<file path="src/rtl/median_avg_pkg.sv">
// Shared types and sizing for the median/average sample path.
// Widths, group size and the rd-to-ack latency live here.
package median_avg_pkg;
    localparam int DATA_W  = 16;
    localparam int AVG_W   = 8;
    localparam int N_LOG2  = 3;
    localparam int ACK_DLY = 4;
    localparam int ACC_W   = DATA_W + N_LOG2;

    typedef logic [DATA_W-1:0] sample_t;
endpackage

</file>
<file path="src/rtl/median_avg_median3.sv">
// Combinational median of three unsigned samples.
// Uses max(min(a,b), min(max(a,b),c)).
module median3
    import median_avg_pkg::*;
(
    input  sample_t a,
    input  sample_t b,
    input  sample_t c,
    output sample_t med
);
    sample_t lo;
    sample_t hi;
    sample_t hm;

    always_comb begin
        lo  = (a < b) ? a : b;
        hi  = (a < b) ? b : a;
        hm  = (hi < c) ? hi : c;
        med = (lo > hm) ? lo : hm;
    end
endmodule

</file>
<file path="src/rtl/median_avg_top.sv">
// Sample path: strobe sync, 3-tap median, delayed-ack accumulator
// producing the floor mean of every 8 medians, saturated to 8 bits.
module median_avg_top
    import median_avg_pkg::*;
(
    input  logic             clk_i,
    input  logic             rst_i,
    input  sample_t          data_i,
    input  logic             data_av_ai,
    output sample_t          median_o,
    output logic [AVG_W-1:0] avg_o
);
    logic              sync1;
    logic              sync2;
    logic              sync3;
    logic              sample_stb;
    logic              control_rd;
    logic              interrupt_ack;
    sample_t           w0;
    sample_t           w1;
    sample_t           w2;
    sample_t           med;
    logic [ACK_DLY-1:0] dl_v;
    sample_t           dl_d [ACK_DLY];
    sample_t           ack_med;
    logic [ACC_W-1:0]  acc;
    logic [ACC_W-1:0]  acc_next;
    logic [ACC_W-1:0]  avg_full;
    logic [AVG_W-1:0]  avg_sat;
    logic [N_LOG2-1:0] cnt;

    assign sample_stb    = sync2 & ~sync3;
    assign interrupt_ack = dl_v[ACK_DLY-1];
    assign ack_med       = dl_d[ACK_DLY-1];

    median3 u_med (
        .a   (w0),
        .b   (w1),
        .c   (w2),
        .med (med)
    );

    always_comb begin
        acc_next = acc + ACC_W'(ack_med);
        avg_full = acc_next >> N_LOG2;
        avg_sat  = avg_full[AVG_W-1:0];
        if (|avg_full[ACC_W-1:AVG_W])
            avg_sat = '1;
    end

    always_ff @(posedge clk_i or posedge rst_i) begin
        if (rst_i) begin
            sync1      <= 1'b0;
            sync2      <= 1'b0;
            sync3      <= 1'b0;
            control_rd <= 1'b0;
            w0         <= '0;
            w1         <= '0;
            w2         <= '0;
            median_o   <= '0;
        end else begin
            sync1      <= data_av_ai;
            sync2      <= sync1;
            sync3      <= sync2;
            control_rd <= sample_stb;
            if (sample_stb) begin
                w2 <= w1;
                w1 <= w0;
                w0 <= data_i;
            end
            if (control_rd)
                median_o <= med;
        end
    end

    // Median snapshots ride with their rd pulse so overlapping samples queue in order
    always_ff @(posedge clk_i or posedge rst_i) begin
        if (rst_i) begin
            dl_v <= '0;
            for (int i = 0; i < ACK_DLY; i++)
                dl_d[i] <= '0;
        end else begin
            dl_v <= {dl_v[ACK_DLY-2:0], control_rd};
            dl_d[0] <= med;
            for (int i = 1; i < ACK_DLY; i++)
                dl_d[i] <= dl_d[i-1];
        end
    end

    always_ff @(posedge clk_i or posedge rst_i) begin
        if (rst_i) begin
            acc   <= '0;
            cnt   <= '0;
            avg_o <= '0;
        end else if (interrupt_ack) begin
            cnt <= cnt + N_LOG2'(1);
            if (cnt == '1) begin
                avg_o <= avg_sat;
                acc   <= '0;
            end else begin
                acc <= acc_next;
            end
        end
    end
endmodule

</file>
<file path="config.mk">
export PLATFORM = asap7
export DESIGN_NAME = median_avg_top
export DESIGN_NICKNAME = d
export VERILOG_FILES = /design/src/rtl/median_avg_pkg.sv /design/src/rtl/median_avg_median3.sv /design/src/rtl/median_avg_top.sv
export SDC_FILE = /design/constraint.sdc
export NUM_CORES = 1
export LEC_CHECK = 0
export ABC_AREA = 1
export ABC_CLOCK_PERIOD_IN_PS = 620
export BUFFER_PORTS_ARGS = -buffer_cell BUFx2_ASAP7_75t_R
export CORE_MARGIN = 1
export CORE_UTILIZATION = 35
export CORNER = BC
export DETAILED_ROUTE_END_ITERATION = 10
export PLACE_DENSITY = 0.55
export REMOVE_ABC_BUFFERS = 1
export SLEW_MARGIN = 20
export SYNTH_ARGS = -nofsm -noshare
export SYNTH_HDL_FRONTEND = slang
export SYNTH_SLANG_ARGS = --single-unit
</file>
<file path="constraint.sdc">
# times in ps, capacitances in fF
create_clock -name clk_i -period 620 [get_ports clk_i]
set_clock_uncertainty 20 [all_clocks]
set_input_delay 31 -clock clk_i [delete_from_list [all_inputs] [get_ports clk_i]]
set_output_delay 31 -clock clk_i [all_outputs]
set_load 2 [all_outputs]
</file>
<file path="asap7_excerpts/config.mk">
# Some lines of asap7/config.mk
# The design's config.mk overrides what is set with ?=.
export DONT_USE_CELLS          = *x1p*_ASAP7* *xp*_ASAP7*
export DONT_USE_CELLS          += SDF* ICG*
export MIN_ROUTING_LAYER       ?= M2
export MIN_CLK_ROUTING_LAYER   ?= M4
export MAX_ROUTING_LAYER       ?= M7
</file>
<file path="asap7_excerpts/tech.lef">
# Some lines of asap7/lef/asap7_tech_1x_201209.lef
LAYER M2
  TYPE ROUTING ;
  DIRECTION HORIZONTAL ;
  WIDTH 0.018 ;
  PITCH 0.045 0.036 ;
END M2
LAYER M3
  TYPE ROUTING ;
  DIRECTION VERTICAL ;
  PITCH 0.036 ;
  WIDTH 0.018 ;
END M3
LAYER M4
  TYPE ROUTING ;
  DIRECTION HORIZONTAL ;
  PITCH 0.048 ;
  WIDTH 0.024 ;
END M4
LAYER M5
  TYPE ROUTING ;
  DIRECTION VERTICAL ;
  PITCH 0.048 ;
  WIDTH 0.024 ;
END M5
LAYER M6
  TYPE ROUTING ;
  DIRECTION HORIZONTAL ;
  PITCH 0.064 ;
  WIDTH 0.032 ;
END M6
LAYER M7
  TYPE ROUTING ;
  DIRECTION VERTICAL ;
  PITCH 0.064 ;
  WIDTH 0.032 ;
  TYPE ROUTING ;
  DIRECTION VERTICAL ;
END M7
# Some lines of asap7/lef/asap7sc7p5t_28_R_1x_220121a.lef
SITE asap7sc7p5t
  CLASS CORE ;
  SIZE 0.054 BY 0.270 ;
END asap7sc7p5t
</file>
<file path="asap7_excerpts/setRC.tcl">
# Some lines of asap7/setRC.tcl
# kohm/um and fF/um, for estimates until the routed wires are extracted.
set_layer_rc -layer M2 -resistance 4.62311E-02 -capacitance 1.84542E-01
set_layer_rc -layer M3 -resistance 3.63251E-02 -capacitance 1.53955E-01
set_layer_rc -layer M4 -resistance 2.03083E-02 -capacitance 1.89434E-01
set_layer_rc -layer M5 -resistance 1.93005E-02 -capacitance 1.71593E-01
set_layer_rc -layer M6 -resistance 1.18619E-02 -capacitance 1.76146E-01
set_layer_rc -layer M7 -resistance 1.25311E-02 -capacitance 1.47030E-01
set_wire_rc -signal -resistance 3.23151E-02 -capacitance 1.73323E-01
set_wire_rc -clock -resistance 5.13971E-02 -capacitance 1.44549E-01
</file>
<file path="asap7_excerpts/cells.lib">
/* An excerpt, not the whole library; the values are those that the flow read. It holds, for a
   selection of cell families, the type with the most instances after synthesis of the first run.
   Some cells of the worst setup path after synthesis of the first run are included. Some of that
   path's arcs have their delay table, in full. Units and nominal conditions, the same in each file,
   are given once. Other cells, attributes and tables are omitted. */
/* asap7/lib/NLDM/asap7sc7p5t_AO_RVT_FF_nldm_211120.lib.gz */
library (asap7sc7p5t_AO_RVT_FF_nldm_211120) {
  delay_model : table_lookup;
  capacitive_load_unit (1,ff);
  leakage_power_unit : "1pW";
  time_unit : "1ps";
  voltage_unit : "1V";
  input_threshold_pct_fall : 50;
  input_threshold_pct_rise : 50;
  nom_temperature : 0;
  nom_voltage : 0.77;
  output_threshold_pct_fall : 50;
  output_threshold_pct_rise : 50;
  slew_lower_threshold_pct_fall : 10;
  slew_lower_threshold_pct_rise : 10;
  slew_upper_threshold_pct_fall : 90;
  slew_upper_threshold_pct_rise : 90;
  operating_conditions (PVT_0P77V_0C) {
    process : 1;
    temperature : 0;
    voltage : 0.77;
  }
  lu_table_template (delay_template_7x7_x1) {
    variable_1 : input_net_transition;
    variable_2 : total_output_net_capacitance;
  }
  cell (AO21x1_ASAP7_75t_R) {
    area : 0.08748;
    pin (Y) {
      direction : output;
      function : "(A1 * A2) + (B)";
      timing () {
        related_pin : "A1";
        timing_sense : positive_unate;
        timing_type : combinational;
        cell_rise (delay_template_7x7_x1) {
          index_1 ("5, 10, 20, 40, 80, 160, 320");
          index_2 ("0.72, 1.44, 2.88, 5.76, 11.52, 23.04, 46.08");
          values ( \
            "12.3055, 14.5756, 18.6417, 26.3407, 41.4758, 71.6442, 131.91", \
            "13.1817, 15.4555, 19.5162, 27.1924, 42.3259, 72.4991, 132.773", \
            "14.6324, 16.9478, 21.0517, 28.7675, 43.9163, 74.0792, 134.357", \
            "16.6418, 18.9863, 23.1403, 30.9362, 46.1613, 76.3499, 136.627", \
            "19.4189, 21.8306, 26.0481, 33.8641, 49.1102, 79.3977, 139.703", \
            "22.4473, 25.0522, 29.416, 37.2563, 52.5083, 82.8766, 143.398", \
            "24.9463, 27.905, 32.6417, 40.7703, 56.2426, 86.6612, 147.136" \
          );
        }
      }
    }
    pin (A1) {
      direction : input;
      capacitance : 0.620008;
    }
    pin (A2) {
      direction : input;
      capacitance : 0.634173;
    }
    pin (B) {
      direction : input;
      capacitance : 0.634463;
    }
  }
  cell (AOI21x1_ASAP7_75t_R) {
    area : 0.11664;
    leakage_power () {
      value : 80.7926;
    }
    pin (Y) {
      direction : output;
      function : "(!A1 * !B) + (!A2 * !B)";
    }
    pin (A1) {
      direction : input;
      capacitance : 1.23979;
    }
    pin (A2) {
      direction : input;
      capacitance : 1.08977;
    }
    pin (B) {
      direction : input;
      capacitance : 1.24162;
    }
  }
}
/* asap7/lib/NLDM/asap7sc7p5t_INVBUF_RVT_FF_nldm_220122.lib.gz */
library (asap7sc7p5t_INVBUF_RVT_FF_nldm_211120) {
  cell (INVx1_ASAP7_75t_R) {
    area : 0.04374;
    leakage_power () {
      value : 32.6162;
    }
    pin (Y) {
      direction : output;
      function : "!A";
    }
    pin (A) {
      direction : input;
      capacitance : 0.683716;
    }
  }
}
/* asap7/lib/NLDM/asap7sc7p5t_OA_RVT_FF_nldm_211120.lib.gz */
library (asap7sc7p5t_OA_RVT_FF_nldm_211120) {
  cell (OAI21x1_ASAP7_75t_R) {
    area : 0.11664;
    leakage_power () {
      value : 91.5746;
    }
    pin (Y) {
      direction : output;
      function : "(!A1 * !A2) + (!B)";
    }
    pin (A1) {
      direction : input;
      capacitance : 1.23921;
    }
    pin (A2) {
      direction : input;
      capacitance : 1.07892;
    }
    pin (B) {
      direction : input;
      capacitance : 1.37889;
    }
  }
}
/* asap7/lib/NLDM/asap7sc7p5t_SIMPLE_RVT_FF_nldm_211120.lib.gz */
library (asap7sc7p5t_SIMPLE_RVT_FF_nldm_250407) {
  lu_table_template (delay_template_7x7) {
    variable_1 : input_net_transition;
    variable_2 : total_output_net_capacitance;
  }
  cell (NAND2x1_ASAP7_75t_R) {
    area : 0.08748;
    cell_leakage_power : 73.0228;
    leakage_power () {
      value : 73.0228;
    }
    pin (Y) {
      direction : output;
      function : "(!A) + (!B)";
    }
    pin (A) {
      direction : input;
      capacitance : 1.07898;
    }
    pin (B) {
      direction : input;
      capacitance : 1.08055;
    }
  }
  cell (OR2x2_ASAP7_75t_R) {
    area : 0.08748;
    pin (Y) {
      direction : output;
      function : "(A) + (B)";
      timing () {
        related_pin : "B";
        timing_sense : positive_unate;
        timing_type : combinational;
        cell_fall (delay_template_7x7) {
          index_1 ("5, 10, 20, 40, 80, 160, 320");
          index_2 ("1.44, 2.88, 5.76, 11.52, 23.04, 46.08, 92.16");
          values ( \
            "16.225, 18.6723, 22.7741, 29.9902, 43.6245, 70.4818, 124.008", \
            "17.7157, 20.1673, 24.2669, 31.485, 45.1278, 71.9987, 125.53", \
            "20.7449, 23.1828, 27.2918, 34.5244, 48.1613, 75.0262, 128.562", \
            "25.3558, 27.8826, 32.067, 39.4018, 53.0628, 79.912, 133.431", \
            "31.7211, 34.3749, 38.662, 46.0449, 59.873, 86.7579, 140.292", \
            "40.5492, 43.4688, 47.965, 55.4839, 69.2089, 96.2105, 149.902", \
            "53.1257, 56.3535, 61.3534, 69.1992, 83.0302, 109.82, 163.451" \
          );
        }
      }
    }
    pin (A) {
      direction : input;
      capacitance : 0.574119;
    }
    pin (B) {
      direction : input;
      capacitance : 0.572042;
    }
  }
}
/* asap7/lib/NLDM/asap7sc7p5t_SEQ_RVT_FF_nldm_220123.lib */
library (asap7sc7p5t_SEQ_RVT_FF_nldm_220123) {
  cell (DFFASRHQNx1_ASAP7_75t_R) {
    area : 0.37908;
    leakage_power () {
      value : 190.671;
    }
    pin (QN) {
      direction : output;
      function : "IQN";
    }
    pin (CLK) {
      direction : input;
      capacitance : 0.503152;
    }
    pin (D) {
      direction : input;
      capacitance : 0.623429;
    }
    pin (RESETN) {
      direction : input;
      capacitance : 0.802909;
    }
    pin (SETN) {
      direction : input;
      capacitance : 1.16446;
    }
    ff (IQN,IQNN) {
      clear : "!SETN";
      clocked_on : "CLK";
      next_state : "!D";
      preset : "!RESETN";
    }
  }
}
</file>
# Yosys cells after proc, flatten, opt, wreduce, memory -nomap -nowiden
# Cells that the tools add are included.
[op_classes]
addsub = 2
order_cmp = 3
eq_ne = 1
n_mux = 6
n_bitwise = 2
n_reduce_logical = 2
[op_table]
columns = ["operator", "n"]
rows = [
  ["$mux W16", 4],
  ["$lt A16 B16 Y1", 2],
  ["$add A19 B16 Y19", 1],
  ["$mux W19", 1],
  ["$gt A16 B16 Y1", 1],
  ["$mux W8", 1],
  ["$reduce_or A8 Y1", 1],
  ["$add A3 B1 Y3 const B", 1],
  ["$eq A3 B3 Y1 const B", 1],
  ["$reduce_and A2 Y1", 1],
  ["$and A1 B1 Y1", 1],
  ["$not A1 Y1", 1],
]
[totals]
register_bits = 166
inputBits = 19
output_inout_bits = 24
elab_cells = 32

# Logic depth before layout (Yosys ltp)
# Gate-level depths: netlist of the first run.
[logic_depth]
ltp_word = 6
ltp_mapped = 30
mapped_depth_nobuf = 27

# Modules after synthesis
# A second synthesis of the first run with hierarchy kept.
[hier_totals]
cells_unflattened = 1377
hier_area_um2 = 173.181
[by_module_without_submodules]
columns = ["mod", "n_inst", "cells_per_inst", "area_per_inst_um2"]
rows = [
  ["median_avg_top", 1, 685, 106.230],
  ["median3", 1, 692, 66.951],
]

# Least setup slack after synthesis of the first run
# Ideal clock, no wire load.
[synth_timing]
path_type = "reg-to-reg"
start = "register acc[0]"
end = "register avg_o[0]"
setup_time_ps = 6.4
t_arrival_ps = 516.8
required_time_ps = 593.6
setup_slack_ps = 76.7
stages_incl_launch_ff = 28
n_path_buf = 0
path_cell_list = "DFFASRHQNx1 OR2x2 FAx1 INVx1 FAx1 FAx1 FAx1 INVx1 FAx1 INVx1 FAx1 OA21x2 AO221x1 OA21x2 FAx1 INVx1 OA21x2 OA21x2 NAND2x1 AO22x1 OR2x2 AOI22x1 XOR2x2 OR4x1 OR4x1 NOR2x1 AO21x1 OAI21x1"
[synth_between]
elab_chain_cells = 3
[synth_lines]
columns = ["element", "line", "rtl"]
rows = [
  ["start, declared", "median_avg_top.sv:26", "logic [ACC_W-1:0] acc;"],
  ["start signal, assigned", "median_avg_top.sv:101", "acc <= acc_next;"],
  ["$add A19 B16 Y19 (*)", "median_avg_top.sv:44", "acc_next = acc + ACC_W'(ack_med);"],
  ["$reduce_or A8 Y1", "median_avg_top.sv:47", "if (|avg_full[ACC_W-1:AVG_W])"],
  ["$mux W8 (*)", "median_avg_top.sv:47", ""],
  ["end signal, assigned", "median_avg_top.sv:98", "avg_o <= avg_sat;"],
  ["end, declared", "median_avg_top.sv:11", "output logic [AVG_W-1:0] avg_o"],
]
# Every way passes the cells marked *; elsewhere a longest branch is shown, timed or not.
# A chain may end at the register's enable or synchronous reset.

# Worst setup path after layout of the first run
[layout_timing]
start = "register w1[13]"
end = "register dl_d[55] (netlist name)"
[layout_between]
elab_chain_cells = 6
elab_cells_between_ends = 7
classes_between = "3 x order compare; 4 x mux"
[layout_lines]
columns = ["element", "line", "rtl"]
rows = [
  ["start, declared", "median_avg_top.sv:20", "sample_t w1;"],
  ["start signal, assigned", "median_avg_top.sv:68", "w1 <= w0;"],
  ["$lt A16 B16 Y1", "median_avg_median3.sv:16, median_avg_median3.sv:17", ""],
  ["$mux W16", "median_avg_median3.sv:17", "hi = (a < b) ? b : a;"],
  ["$lt A16 B16 Y1", "median_avg_median3.sv:18", "hm = (hi < c) ? hi : c;"],
  ["$mux W16", "median_avg_median3.sv:18", ""],
  ["$gt A16 B16 Y1", "median_avg_median3.sv:19", "med = (lo > hm) ? lo : hm;"],
  ["$mux W16 (*)", "median_avg_median3.sv:19", ""],
  ["via med[7]", "median_avg_top.sv:22", "sample_t med;"],
  ["end signal, assigned by index", "median_avg_top.sv:86", "dl_d[i] <= dl_d[i-1];"],
  ["end, declared", "median_avg_top.sv:24", "sample_t dl_d [ACK_DLY];"],
]
# The timed path passes the listed nets; every way through them passes the cells marked *.

# Use of the excerpt's cells after synthesis of the first run
[synth_cells_by_type]
columns = ["lib_cell", "n", "total_area_um2"]
rows = [
  ["INVx1", 233, 10.191],
  ["NAND2x1", 181, 15.834],
  ["DFFASRHQNx1", 166, 62.927],
  ["AOI21x1", 112, 13.064],
  ["OAI21x1", 107, 12.480],
  ["AO21x1", 56, 4.899],
  ["OR2x2", 3, 0.262],
  ["other types (29)", 396, 43.696],
  ["total", 1254, 163.354],
]

# Worst setup path after synthesis of the first run, arc by arc
# Ideal clock, no wire load.
[synth_path_start]
path_type = "reg-to-reg"
launch_clock_arrival_ps = 0.0
[synth_arcs]
columns = ["lib_cell", "arc", "edges", "input_slew_ps", "fanout", "output_load_fF", "cell_delay_ps"]
rows = [
  ["DFFASRHQNx1", "CLK to QN", "rise to fall", 0.0, 2, 1.65, 39.8],
  ["OR2x2", "B to Y", "fall to fall", 20.2, 1, 1.65, 21.1],
  ["FAx1", "CI to CON", "fall to rise", 8.7, 1, 0.68, 14.3],
  ["INVx1", "A to Y", "rise to fall", 27.4, 1, 1.65, 11.9],
  ["FAx1", "CI to CON", "fall to rise", 14.5, 1, 1.65, 21.3],
  ["FAx1", "CI to CON", "rise to fall", 36.6, 1, 1.65, 23.6],
  ["FAx1", "CI to CON", "fall to rise", 31.2, 1, 0.68, 20.6],
  ["INVx1", "A to Y", "rise to fall", 29.8, 1, 1.65, 12.3],
  ["FAx1", "CI to CON", "fall to rise", 15.0, 1, 0.68, 16.3],
  ["INVx1", "A to Y", "rise to fall", 27.4, 1, 1.65, 11.9],
  ["FAx1", "CI to CON", "fall to rise", 14.5, 2, 2.29, 24.7],
  ["OA21x2", "B to Y", "rise to rise", 43.2, 1, 0.53, 20.4],
  ["(+4 left out)", "--", "--", "--", "--", "--", "--"],
  ["OA21x2", "A2 to Y", "rise to rise", 15.9, 1, 0.65, 16.8],
  ["OA21x2", "A2 to Y", "rise to rise", 6.5, 2, 2.00, 16.6],
  ["NAND2x1", "B to Y", "rise to fall", 10.5, 1, 0.43, 5.5],
  ["AO22x1", "B1 to Y", "fall to fall", 6.4, 2, 1.57, 21.0],
  ["OR2x2", "B to Y", "fall to fall", 12.3, 1, 1.18, 18.0],
  ["AOI22x1", "A1 to Y", "fall to rise", 7.4, 3, 2.14, 13.4],
  ["XOR2x2", "A to Y", "rise to fall", 23.1, 2, 1.09, 23.7],
  ["OR4x1", "A to Y", "fall to fall", 7.8, 1, 0.66, 22.0],
  ["OR4x1", "A to Y", "fall to fall", 9.6, 1, 1.10, 24.2],
  ["NOR2x1", "B to Y", "fall to rise", 11.9, 8, 7.85, 26.7],
  ["AO21x1", "A1 to Y", "rise to rise", 48.4, 1, 1.38, 19.4],
  ["OAI21x1", "B to Y", "rise to fall", 12.2, 1, 0.62, 8.0],
]
[synth_path_end]
t_arrival_ps = 516.8
required_time_ps = 593.6
setup_slack_ps = 76.7

==> summary.txt, run 1 <==
Final layout
  • Share of post-route cells with drive strength above 1: 17.41%
  • Antenna cells: 0
  • Post-Layout Cell Count: 1680
  • Area grow syn2layout: 15.24%
  • NumNets Final: about 1500
  • Finished Cell Area: between 150 and 200 um^2

Synthesis
  • Count leader, synth: INVx1
  • Top cells by count, synth: 233 x INVx1, 181 x NAND2x1, 166 x DFFASRHQNx1
  • Sequential share of the synthesized area: 38.52%
  • Post-Syn Instances: about 1300
  • Yosys reg bits: 166
  • Ys flop type: DFFASRHQNx1
  • Mapped Area: about 160 um^2
  • Synth top area cells: DFFASRHQNx1 39%, NAND2x1 9.7%, AOI21x1 8.0%, OAI21x1 7.6%, INVx1 6.2%
  • Synth unique cells: 36
  • Asr flop ratio synth: between 90% and 100%
  • Synth Area per Inst: roughly 0.13 um^2
  • Most area-hungry cell type in the Yosys netlist: DFFASRHQNx1
  • Synth warn: 1
  • Synth top area share: approximately 39%

STA
  • Setup violators final: 0
  • RSZ-0062 raised after global routing: no
  • Relative slew slack: roughly 31%
  • Final Cycle Share: 94.49%
  • Hold Violations, Final: 0
  • Slew Limit Fails: 0
  • Hold_ws: 4.101 ps
  • Fin Setup TNS: 0 ps
  • Top achievable clock speed: approximately 1700 MHz
  • Pin slew with the least headroom to its limit: 221.0 ps
  • Final worst path period need: between 500 and 600 ps

Min path
  • Worst Hold Class: in2reg

Pwr
  • Peak supply drop: 5719 uV
  • Pleak: roughly 90 nW
  • Power per standard cell area: approximately 14000 nW/um^2
  • Pwr Total: between 2 and 3 mW

Clocking
  • CTS Buf Count: 17
  • Clk root buf: BUFx8
  • CTS Sinks: 166
  • Htree depth: 4
  • CTS tree: done
  • Clk Latency, worst-skew pair: between 60 and 70 ps
  • CTS Buffer Depth: 2
  • CTS clock-pin slew for the worst setup and hold paths: around 13 ps

Worst setup path
  • Worst EP arrival: roughly 610 ps
  • CP Capture Type: flop
  • Critical Path RT: between 600 and 700 ps
  • Slowest CP cell: DFFASRHQNx1
  • Crit Path Class: reg2reg
  • Crit-path most repeated cell: NAND2x1
  • CP max stage delay: about 53 ps
  • Startpoint types: flop
  • Crit Path Max Fanout: 15

Place
  • IO Port Bufs: 42
  • Post-DP Area: approximately 180 um^2
  • DP Wirelength: roughly 2.2 mm
  • Cell Count Post-Placement: roughly 1600
  • Placer Congestion: approximately 0.55

Die
  • I/O pin total: between 40 and 50
  • Die width: between 20 and 25 um
  • Core Region: between 400 and 500 um^2
  • DIE HEIGHT: around 24 um
  • # rows: approximately 80
  • Initial Util: 35.54%
  • Die Area: between 500 and 600 um^2

Drt
  • Initial DRC Count: 196
  • Vias: 10400
  • Post-route ant nets: 0
  • WL/cell: roughly 1.7 um
  • Vias per cell: just over 6
  • DRC viols: 0
  • DRT Pass-1 Iters: 4
  • Routed WL: roughly 2.9 mm

Global route
  • Total gr overflow: 0
  • Largest net degree at the start of global routing: 95
  • First-pass GRT wire length: approximately 4.7 mm
  • Total track usage: under 10%
  • Vias in the first global route: between 9000 and 10000

Flow run
  • Max Cap Viol: 0

Run status
  • Outcome: finished, final reports clean
[sequential cells by signal, indices dropped and copies added, names as in the netlist]
| name | cells |
|---|---|
| dl_d | 48 |
| acc | 19 |
| ack_med | 16 |
| median_o | 16 |
| w0 | 16 |
| w1 | 16 |
| w2 | 16 |
| avg_o | 8 |
| dl_v | 4 |
| cnt | 3 |
| control_rd | 1 |
| sync1 | 1 |
| sync2 | 1 |
| sync3 | 1 |
[cell families (layout without fill, tap and decap cells)]
group | Yosys count | after routing | share of synthesized area, %
flip-flops | 166 | 166 | 38.52
buffers and inverters | 302 | 404 | 9.782
AO/OA/AOI/OAI | 330 | 330 | 22.80
AND/OR/NAND/NOR | 410 | 411 | 24.19
XOR/XNOR | 35 | 35 | 3.481
adder cells (fa/ha/maj) | 10 | 10 | 1.205
other | 1 | 166 | 0.02678
[layout by cell type, fill, tap and decap left out, types with 36 or more instances in the layout]
cell	instances
AND3x1	53
AO21x1	56
AOI21x1	112
BUFx2	98
DFFASRHQNx1	166
INVx1	232
NAND2x1	181
NAND3x1	36
NOR2x1	96
OAI21x1	107
TIEHIx1	166
[worst max-delay path: cells and delay by family, from the launching register on]
kind	cells	cell delay, ps
flip-flops	1	53
buffers and inverters	5	98
AO/OA/AOI/OAI	4	51
AND/OR/NAND/NOR	18	330
[cell type report]
type                            instances  area, um^2
Clock buffer                           19       5.657
Clock inverter                         13       2.420
Fill cell                            2340       271.3
Inverter                              246       11.01
Multi-Input combinational cell        786       84.49
Sequential cell                       166       62.93
Tap cell                              158       4.607
Tie cell                              166       7.261
Timing Repair Buffer                  126       9.885
[metal layers]
metal,wire length [um],track usage [%],vias to the layer above
M2,1231,15.20,5869
M1,-,-,4253
M5,55,1.681,0
M4,124,1.837,43
M3,1485,13.40,239
M6,0,0,0
M7,0,0,-
[where the power goes]
group | leakage (nW) | internal (mW) | switching (mW) | total [mW]
Clock | 6.75 | 0.277 | 0.199 | 0.476
Sequential | 19.1 | 0.591 | 0.109 | 0.700
Combinational | 66.0 | 0.544 | 0.856 | 1.40
[final timing paths]
check                            from     endpoint  slack, ps  cells after the start
max                            w1[13]     dl_d[55]         34                     27
min                        data_i[11]       w0[11]          4                      6
max reg2reg                    w1[13]     dl_d[55]         34                     27
min reg2reg                  dl_d[28]  ack_med[12]          6                      1
max in group asynchronous       rst_i     dl_d[25]        424                      6
min in group asynchronous       rst_i      acc[17]          5                      5
[metrics by stage]
step                setup slack (ps)  util (%)
detailed placement             18.96     38.11
CTS                            12.19     40.74
floorplan                     -162.5         -
finish                         34.15     40.96
global route                   4.983     40.96
global placement               19.99     38.11
[timing repair]
action,in CTS,in global routing
endpoints found under the setup margin,0,30
gates resized for setup,0,0
setup buffers,0,9
endpoints found under the hold margin,89,2
hold buffers,55,1
Note: power is estimated with default switching activity, not from simulation.
==> run 2: changes to the inputs <==
--- a/config.mk
+++ b/config.mk
@@ -6,11 +6,13 @@
 export NUM_CORES = 1
 export LEC_CHECK = 0
 export ABC_AREA = 1
-export ABC_CLOCK_PERIOD_IN_PS = 620
+export ABC_CLOCK_PERIOD_IN_PS = 750
 export BUFFER_PORTS_ARGS = -buffer_cell BUFx2_ASAP7_75t_R
+export CAP_MARGIN = 0
 export CORE_MARGIN = 1
 export CORE_UTILIZATION = 35
 export CORNER = BC
+export CTS_CLUSTER_DIAMETER = 30
 export DETAILED_ROUTE_END_ITERATION = 10
 export PLACE_DENSITY = 0.55
 export REMOVE_ABC_BUFFERS = 1
==> constraint.sdc (replaced) <==
# times in ps, capacitances in fF
create_clock -name clk_i -period 750 [get_ports clk_i]
set_clock_uncertainty 20 [all_clocks]
set_input_delay 37.5 -clock clk_i [delete_from_list [all_inputs] [get_ports clk_i]]
set_output_delay 37.5 -clock clk_i [all_outputs]
set_load 2 [all_outputs]
==> run 2 against run 1 <==
  * The flow now finishes with violations (hold timing)
  * Cell area fell by 0.46%
  * Global-route usage rose by 0.075 points
  * Die area did not move
  * Critical path depth fell by 1
  * Worst hold slack got worse by 6.7 ps
  * Wire length rose by 0.48%
  * First-iteration DRC count rose by 30%
  * Register-to-register slack improved by 27 ps
  * Power fell by 18%
  * Non-clock buffer count fell by 13
  * Clock power fell by 17%
  * Sequential power fell by 17%
  * Highest routed layer unchanged
==> summary.txt, run 2 (same netlist as run 1, synthesis figures left out) <==
Run status
  • Outcome: finished, violations left
  • Violated checks: hold timing

Place
  • Post-DP Area: around 170 um^2
  • Cell Count Post-Placement: around 1600
  • Placer Congestion: ~0.55
  • IO Port Bufs: 42
  • DP Wirelength: 2.163 mm

STA
  • Top achievable clock speed: about 1500 MHz
  • Slew Limit Fails: 0
  • Pin slew with the least headroom to its limit: approximately 160 ps
  • Final Cycle Share: around 92%
  • Fin Setup TNS: 0 ps
  • Final worst path period need: 689.0 ps
  • Hold Violations, Final: 5
  • Relative slew slack: roughly half
  • Hold_ws: -2.589 ps
  • RSZ-0062 raised after global routing: no
  • Setup violators final: 0

Final layout
  • Regs by FF count: dl_d: 48 flops, acc: 19 flops
  • Most flops, register: dl_d
  • Finished Cell Area: around 190 um^2
  • Area grow syn2layout: 14.72%
  • Highest-count cells in the layout ignoring fill and taps: 232 x INVx1, 181 x NAND2x1, 166 x DFFASRHQNx1, 166 x TIEHIx1, 112 x AOI21x1
  • Share of post-route cells with drive strength above 1: approximately 17%
  • Number of flip-flops under the largest register name: 48
  • NumNets Final: roughly 1500
  • Commonest non-fill, non-tap cell in the layout: INVx1
  • Post-Layout Cell Count: between 1500 and 2000
  • Antenna cells: 0

Pwr
  • Sequential Power Share: a little over a quarter
  • Comb pwr share: ~54%
  • Pwr Total: approximately 2.1 mW
  • Peak supply drop: about 3500 uV
  • P_sw: about 960 uW
  • Pleak: about 91 nW
  • Switching share of power: 45.56%
  • Pint: roughly 1.1 mW
  • Clock power share: about a fifth
  • Power per standard cell area: 11270 nW/um^2

Clocking
  • CTS clock-pin slew for the worst setup and hold paths: between 10 and 15 ps
  • CTS Buf Count: 17
  • CTS resizes: 0
  • CTS Buffer Depth: 2
  • CTS tree: done
  • CTS Sinks: approximately 170
  • Clk Latency, worst-skew pair: 65 ps
  • Clk root buf: BUFx8
  • Htree depth: 4

Min path
  • WHS Path Cells: 1
  • Worst Hold Class: reg2reg

Global route
  • Total track usage: under 10%
  • First-pass GRT wire length: ~4.8 mm
  • Largest net degree at the start of global routing: about 120
  • Total gr overflow: 0
  • Vias in the first global route: a little under 10000

Die
  • Initial Util: 35.54%
  • DIE HEIGHT: around 24 um
  • Die Area: approximately 560 um^2
  • I/O pin total: 43
  • Core Region: roughly 460 um^2
  • # rows: between 70 and 80
  • Die width: around 24 um

Worst setup path
  • Crit Path Max Fanout: 20
  • Startpoint types: flop
  • Crit Path Class: reg2reg
  • CP Capture Type: flop
  • Reg-to-reg slack, setup: between 60 and 70 ps
  • Worst EP arrival: ~700 ps
  • Reg2Reg Depth: 26
  • Critical Path RT: 772 ps

Drt
  • DRC viols: 0
  • M4 WL post-DR: around 140 um
  • Highest Signal Layer: M5
  • M3 wire length: about 1.5 mm
  • Routed WL: 2.911 mm
  • DRT Pass-1 Iters: 2
  • Post-route ant nets: 0
  • Initial DRC Count: 254
  • WL M2: ~1.3 mm
  • Vias per cell: between 6 and 7
  • Vias: roughly 10000
  • WL/cell: 1.747 um

Flow run
  • Max Cap Viol: 0
-- run 2: critical path, cell delays in order, from the launching register on --
cell and delay (ps):
DFFASRHQNx1 63, XOR2x1 30, NOR2x2 12, NAND2x1 8, OAI21x1 13, INVx1 9, NAND2x1 52, NOR2x2 65
NAND2x1 31, AOI21x1 13, NOR2x1 10, NAND2x1 8, NOR2x1 13, NAND2x1 12, INVx1 10, NAND2x1 39
AOI21x1 35, NOR2x1 22, NAND2x1 17, AOI22x1 12, NAND2x1 17, NOR2x1 18, NAND2x2 42, INVx4 32
OAI21x1 18, NAND2x1 11, AOI21x1 10
-- run 2: path summary, 6_finish.rpt --
kind | start | to
worst min-delay path | dl_d[33] | dl_d[17]
worst min register to register | dl_d[33] | dl_d[17]
worst max register to register | w0[15] | median_o[3]
min in group asynchronous | rst_i | ack_med[15]
worst max-delay path | w0[15] | median_o[3]
max in group asynchronous | rst_i | w1[7]
-- run 2: power groups by stage --
stage / clock (mW) / sequential (mW) / combinational [mW]
floorplan: 0 / 0.580 / 1.02
global placement: 0 / 0.587 / 1.13
detailed placement: 0 / 0.588 / 1.14
CTS: 0.403 / 0.582 / 1.14
global route: 0.416 / 0.588 / 1.20
finish: 0.397 / 0.578 / 1.14
-- run 2: layer usage --
metal	up-vias	global-route usage (%)
M1	4223	-
M2	5900	15.78
M3	268	13.21
M4	48	1.768
M5	0	1.811
M6	0	0
M7	-	0
-- run 2: timing repair --
action | CTS | global route
hold endpoints to repair | 61 | 2
setup buffers | 0 | 0
hold buffers | 57 | 2
-- run 2: final cells by class --
cell class,instances,area (um^2)
clock buffer,18,5.380
tie,166,7.261
multi-input combinational,785,84.40
clock inverter,14,2.989
timing repair buffer,113,8.821
sequential,166,62.93
inverter,246,11.01
tap,158,4.607
fill,2401,272.2
-- run 2: per-stage QoR --
stage | util, % | worst slack (ps)
final | 40.78 | 61.04
after CTS | 40.67 | 62.18
after detailed placement | 37.95 | 69.13
after global routing | 40.78 | 29.09
after floorplan | - | -32.51
after global placement | 37.95 | 75.33
==> run 3: changes to the inputs <==
--- a/config.mk
+++ b/config.mk
@@ -6,15 +6,15 @@
 export NUM_CORES = 1
 export LEC_CHECK = 0
 export ABC_AREA = 1
-export ABC_CLOCK_PERIOD_IN_PS = 750
+export ABC_CLOCK_PERIOD_IN_PS = 830
 export BUFFER_PORTS_ARGS = -buffer_cell BUFx2_ASAP7_75t_R
 export CAP_MARGIN = 0
 export CORE_MARGIN = 1
-export CORE_UTILIZATION = 35
+export CORE_UTILIZATION = 65
 export CORNER = BC
 export CTS_CLUSTER_DIAMETER = 30
 export DETAILED_ROUTE_END_ITERATION = 10
-export PLACE_DENSITY = 0.55
+export PLACE_DENSITY = 0.88
 export REMOVE_ABC_BUFFERS = 1
 export SLEW_MARGIN = 20
 export SYNTH_ARGS = -nofsm -noshare
==> constraint.sdc (replaced) <==
# times in ps, capacitances in fF
create_clock -name clk_i -period 830 [get_ports clk_i]
set_clock_uncertainty 20 [all_clocks]
set_input_delay 41.5 -clock clk_i [delete_from_list [all_inputs] [get_ports clk_i]]
set_output_delay 41.5 -clock clk_i [all_outputs]
set_load 2 [all_outputs]
==> run 3 against run 2 <==
  * Global-route usage increased by 3.7 points
  * Largest cell class unchanged
  * Register-to-register slack improved by 41 ps
  * The run now ends clean
  * Largest power group unchanged
  * Critical path type unchanged
  * First-iteration DRC count shrank 11%
==> summary.txt, run 3 (same netlist as run 1, synthesis figures left out) <==
Run status
  • Outcome: finished, final reports clean

Worst setup path
  • CP delay by family, top: simple AND/OR/NAND/NOR gates
  • Crit-path cells: XOR2x1, NOR2x2, NAND2x1, OAI21x1, NOR2x1, NAND2x2, NAND2x1, NAND3x1, OAI21x1, OAI21x1, AOI21x1, OAI21x1, INVx2, NAND2x1, NAND3x1, NAND2x1, NOR2x1, NAND2x1, NOR2x2, NAND2x2, INVx4, OAI21x1, NAND2x1, AOI21x1
  • Crit-path most repeated cell: NAND2x1
  • Reg2Reg Depth: 24
  • Startpoint types: flop
  • CP Capture Type: flop
  • Terminus of the critical flop-to-flop path: median_o[14]
  • Reg-to-reg slack, setup: between 100 and 150 ps
  • Critical Path RT: 857 ps
  • Reg2reg start: w0[15]
  • Crit Path Max Fanout: 37
  • CP max stage delay: between 80 and 90 ps
  • Slowest CP cell: NAND2x2
  • Crit Path Class: reg2reg
  • Worst EP arrival: roughly 750 ps
  • WP buf/inv: 2

Drt
  • DRT Pass-1 Iters: 4
  • Routed WL: 2.607 mm
  • Vias per cell: between 6 and 7
  • M3 wire length: about 1.4 mm
  • WL/cell: around 1.6 um
  • WL M2: 956 um
  • Post-route ant nets: 0
  • Initial DRC Count: 226
  • M4 WL post-DR: approximately 180 um
  • DRC viols: 0
  • Vias: about 11000

Global route
  • First-pass GRT wire length: 4.481 mm
  • Total track usage: about a tenth
  • Total gr overflow: 0
  • Largest net degree at the start of global routing: 60
  • Vias in the first global route: 9867

Clocking
  • CTS Buffer Depth: 2
  • CTS Buf Count: 17
  • Htree depth: 4
  • Clk root buf: BUFx4
  • Clk Latency, worst-skew pair: roughly 65 ps
  • CTS Sinks: approximately 170
  • CTS clock-pin slew for the worst setup and hold paths: roughly 17 ps
  • Post-CTS setup buffers: 0
  • CTS tree: done

STA
  • Top achievable clock speed: around 1400 MHz
  • Hold_ws: about 1.5 ps
  • Final worst path period need: 727.7 ps
  • Pin slew with the least headroom to its limit: around 150 ps
  • Setup violators final: 0
  • Hold Violations, Final: 0
  • Fin Setup TNS: 0 ps
  • RSZ-0062 raised after global routing: no
  • Final Cycle Share: 87.68%
  • Relative slew slack: between 50% and 60%
  • Slew Limit Fails: 0

Final layout
  • Sequential cell area: approximately 63 um^2
  • Multi-input logic area: around 84 um^2
  • Post-Layout Cell Count: around 1600
  • Regs by FF count: dl_d: 48 flops, acc: 19 flops
  • FILL cells: between 1000 and 1500
  • Share of post-route cells with drive strength above 1: about 16%
  • NumNets Final: between 1500 and 2000
  • Area grow syn2layout: 12.89%
  • Highest-count cells in the layout ignoring fill and taps: 232 x INVx1, 181 x NAND2x1, 166 x DFFASRHQNx1, 166 x TIEHIx1, 112 x AOI21x1
  • Most flops, register: dl_d
  • Commonest non-fill, non-tap cell in the layout: INVx1
  • Antenna cells: 0
  • Number of flip-flops under the largest register name: 48
  • Finished Cell Area: between 150 and 200 um^2

Pwr
  • Pwr Total: between 1.5 and 2 mW
  • Peak supply drop: between 5000 and 6000 uV
  • Pleak: between 80 and 90 nW
  • Power per standard cell area: a little under 10000 nW/um^2

Min path
  • WHS Endpoint: w0[14]
  • WHS Path Cells: 5
  • Worst Hold Class: in2reg
  • Hold_sp: data_i[14]

Die
  • I/O pin total: 43
  • DIE HEIGHT: 17.85 um
  • Initial Util: roughly two thirds
  • Die Area: ~320 um^2
  • # rows: 58
  • Core Region: 247.8 um^2
  • Die width: 17.85 um

Place
  • IO Port Bufs: 42
  • DP Wirelength: ~2.0 mm
  • Post-DP Area: roughly 170 um^2
  • Placer Congestion: between 0.5 and 0.6
  • Cell Count Post-Placement: between 1500 and 2000

Flow run
  • Max Cap Viol: 0
## run 3: cell types whose count changed in the layout (fill, tap and decap cells not counted), sizes merged
cell	change
BUF	-8
INV	-2
CKINVDC	+1
## run 3: where the power goes
part           switching (mW)  total (mW)  internal [mW]
Sequential             0.0824       0.522          0.440
Clock                   0.138       0.282          0.144
Combinational           0.633        1.03          0.394
## run 3: cell type report
class	instances	area share [%]
Multi-Input combinational cell	785	45.77
Timing Repair Buffer	104	4.586
Inverter	246	5.969
Clock inverter	13	1.700
Tap cell	116	1.834
Clock buffer	19	2.079
Tie cell	166	3.937
Sequential cell	166	34.12
## run 3: worst max-delay path by stage
stage / from / to / slack (ps) / cells past startpoint
6_report: w0[15] / median_o[14] / 102 / 24
3_3_place_gp: w0[15] / median_o[14] / 125 / 25
5_1_grt: w0[12] / median_o[0] / 72 / 25
4_1_cts: w0[15] / median_o[1] / 109 / 25
3_5_place_dp: w0[12] / median_o[14] / 114 / 24
2_1_floorplan: w0[15] / median_o[0] / 47 / 24
## run 3: per-layer routing
metal	global-route usage (%)	vias up	share of wire (%)
M5	1.535	0	1.1
M6	0	0	0
M1	-	4206	-
M3	23.08	473	55
M4	2.167	29	6.8
M7	0	-	0
M2	23.64	5917	37
## run 3: tightest hold or removal path, delay by kind of cell
kind,cells,cell delay [ps]
simple gates,1,10
buf+inv,3,34
compound gates,1,12
## run 3: what timing repair did
action / 4_1_cts / 5_1_grt
hold buffers: 43 / 9
gates resized for setup: 0 / 0
endpoints found under the hold margin: 48 / 9
## run 3: metrics by stage
stage | setup WS, ps | util, %
finish | 102.3 | 74.43
global route | 71.57 | 74.43
CTS | 109.1 | 74.01
detailed placement | 113.8 | 69.93
global placement | 124.5 | 69.67
floorplan | 47.49 | -
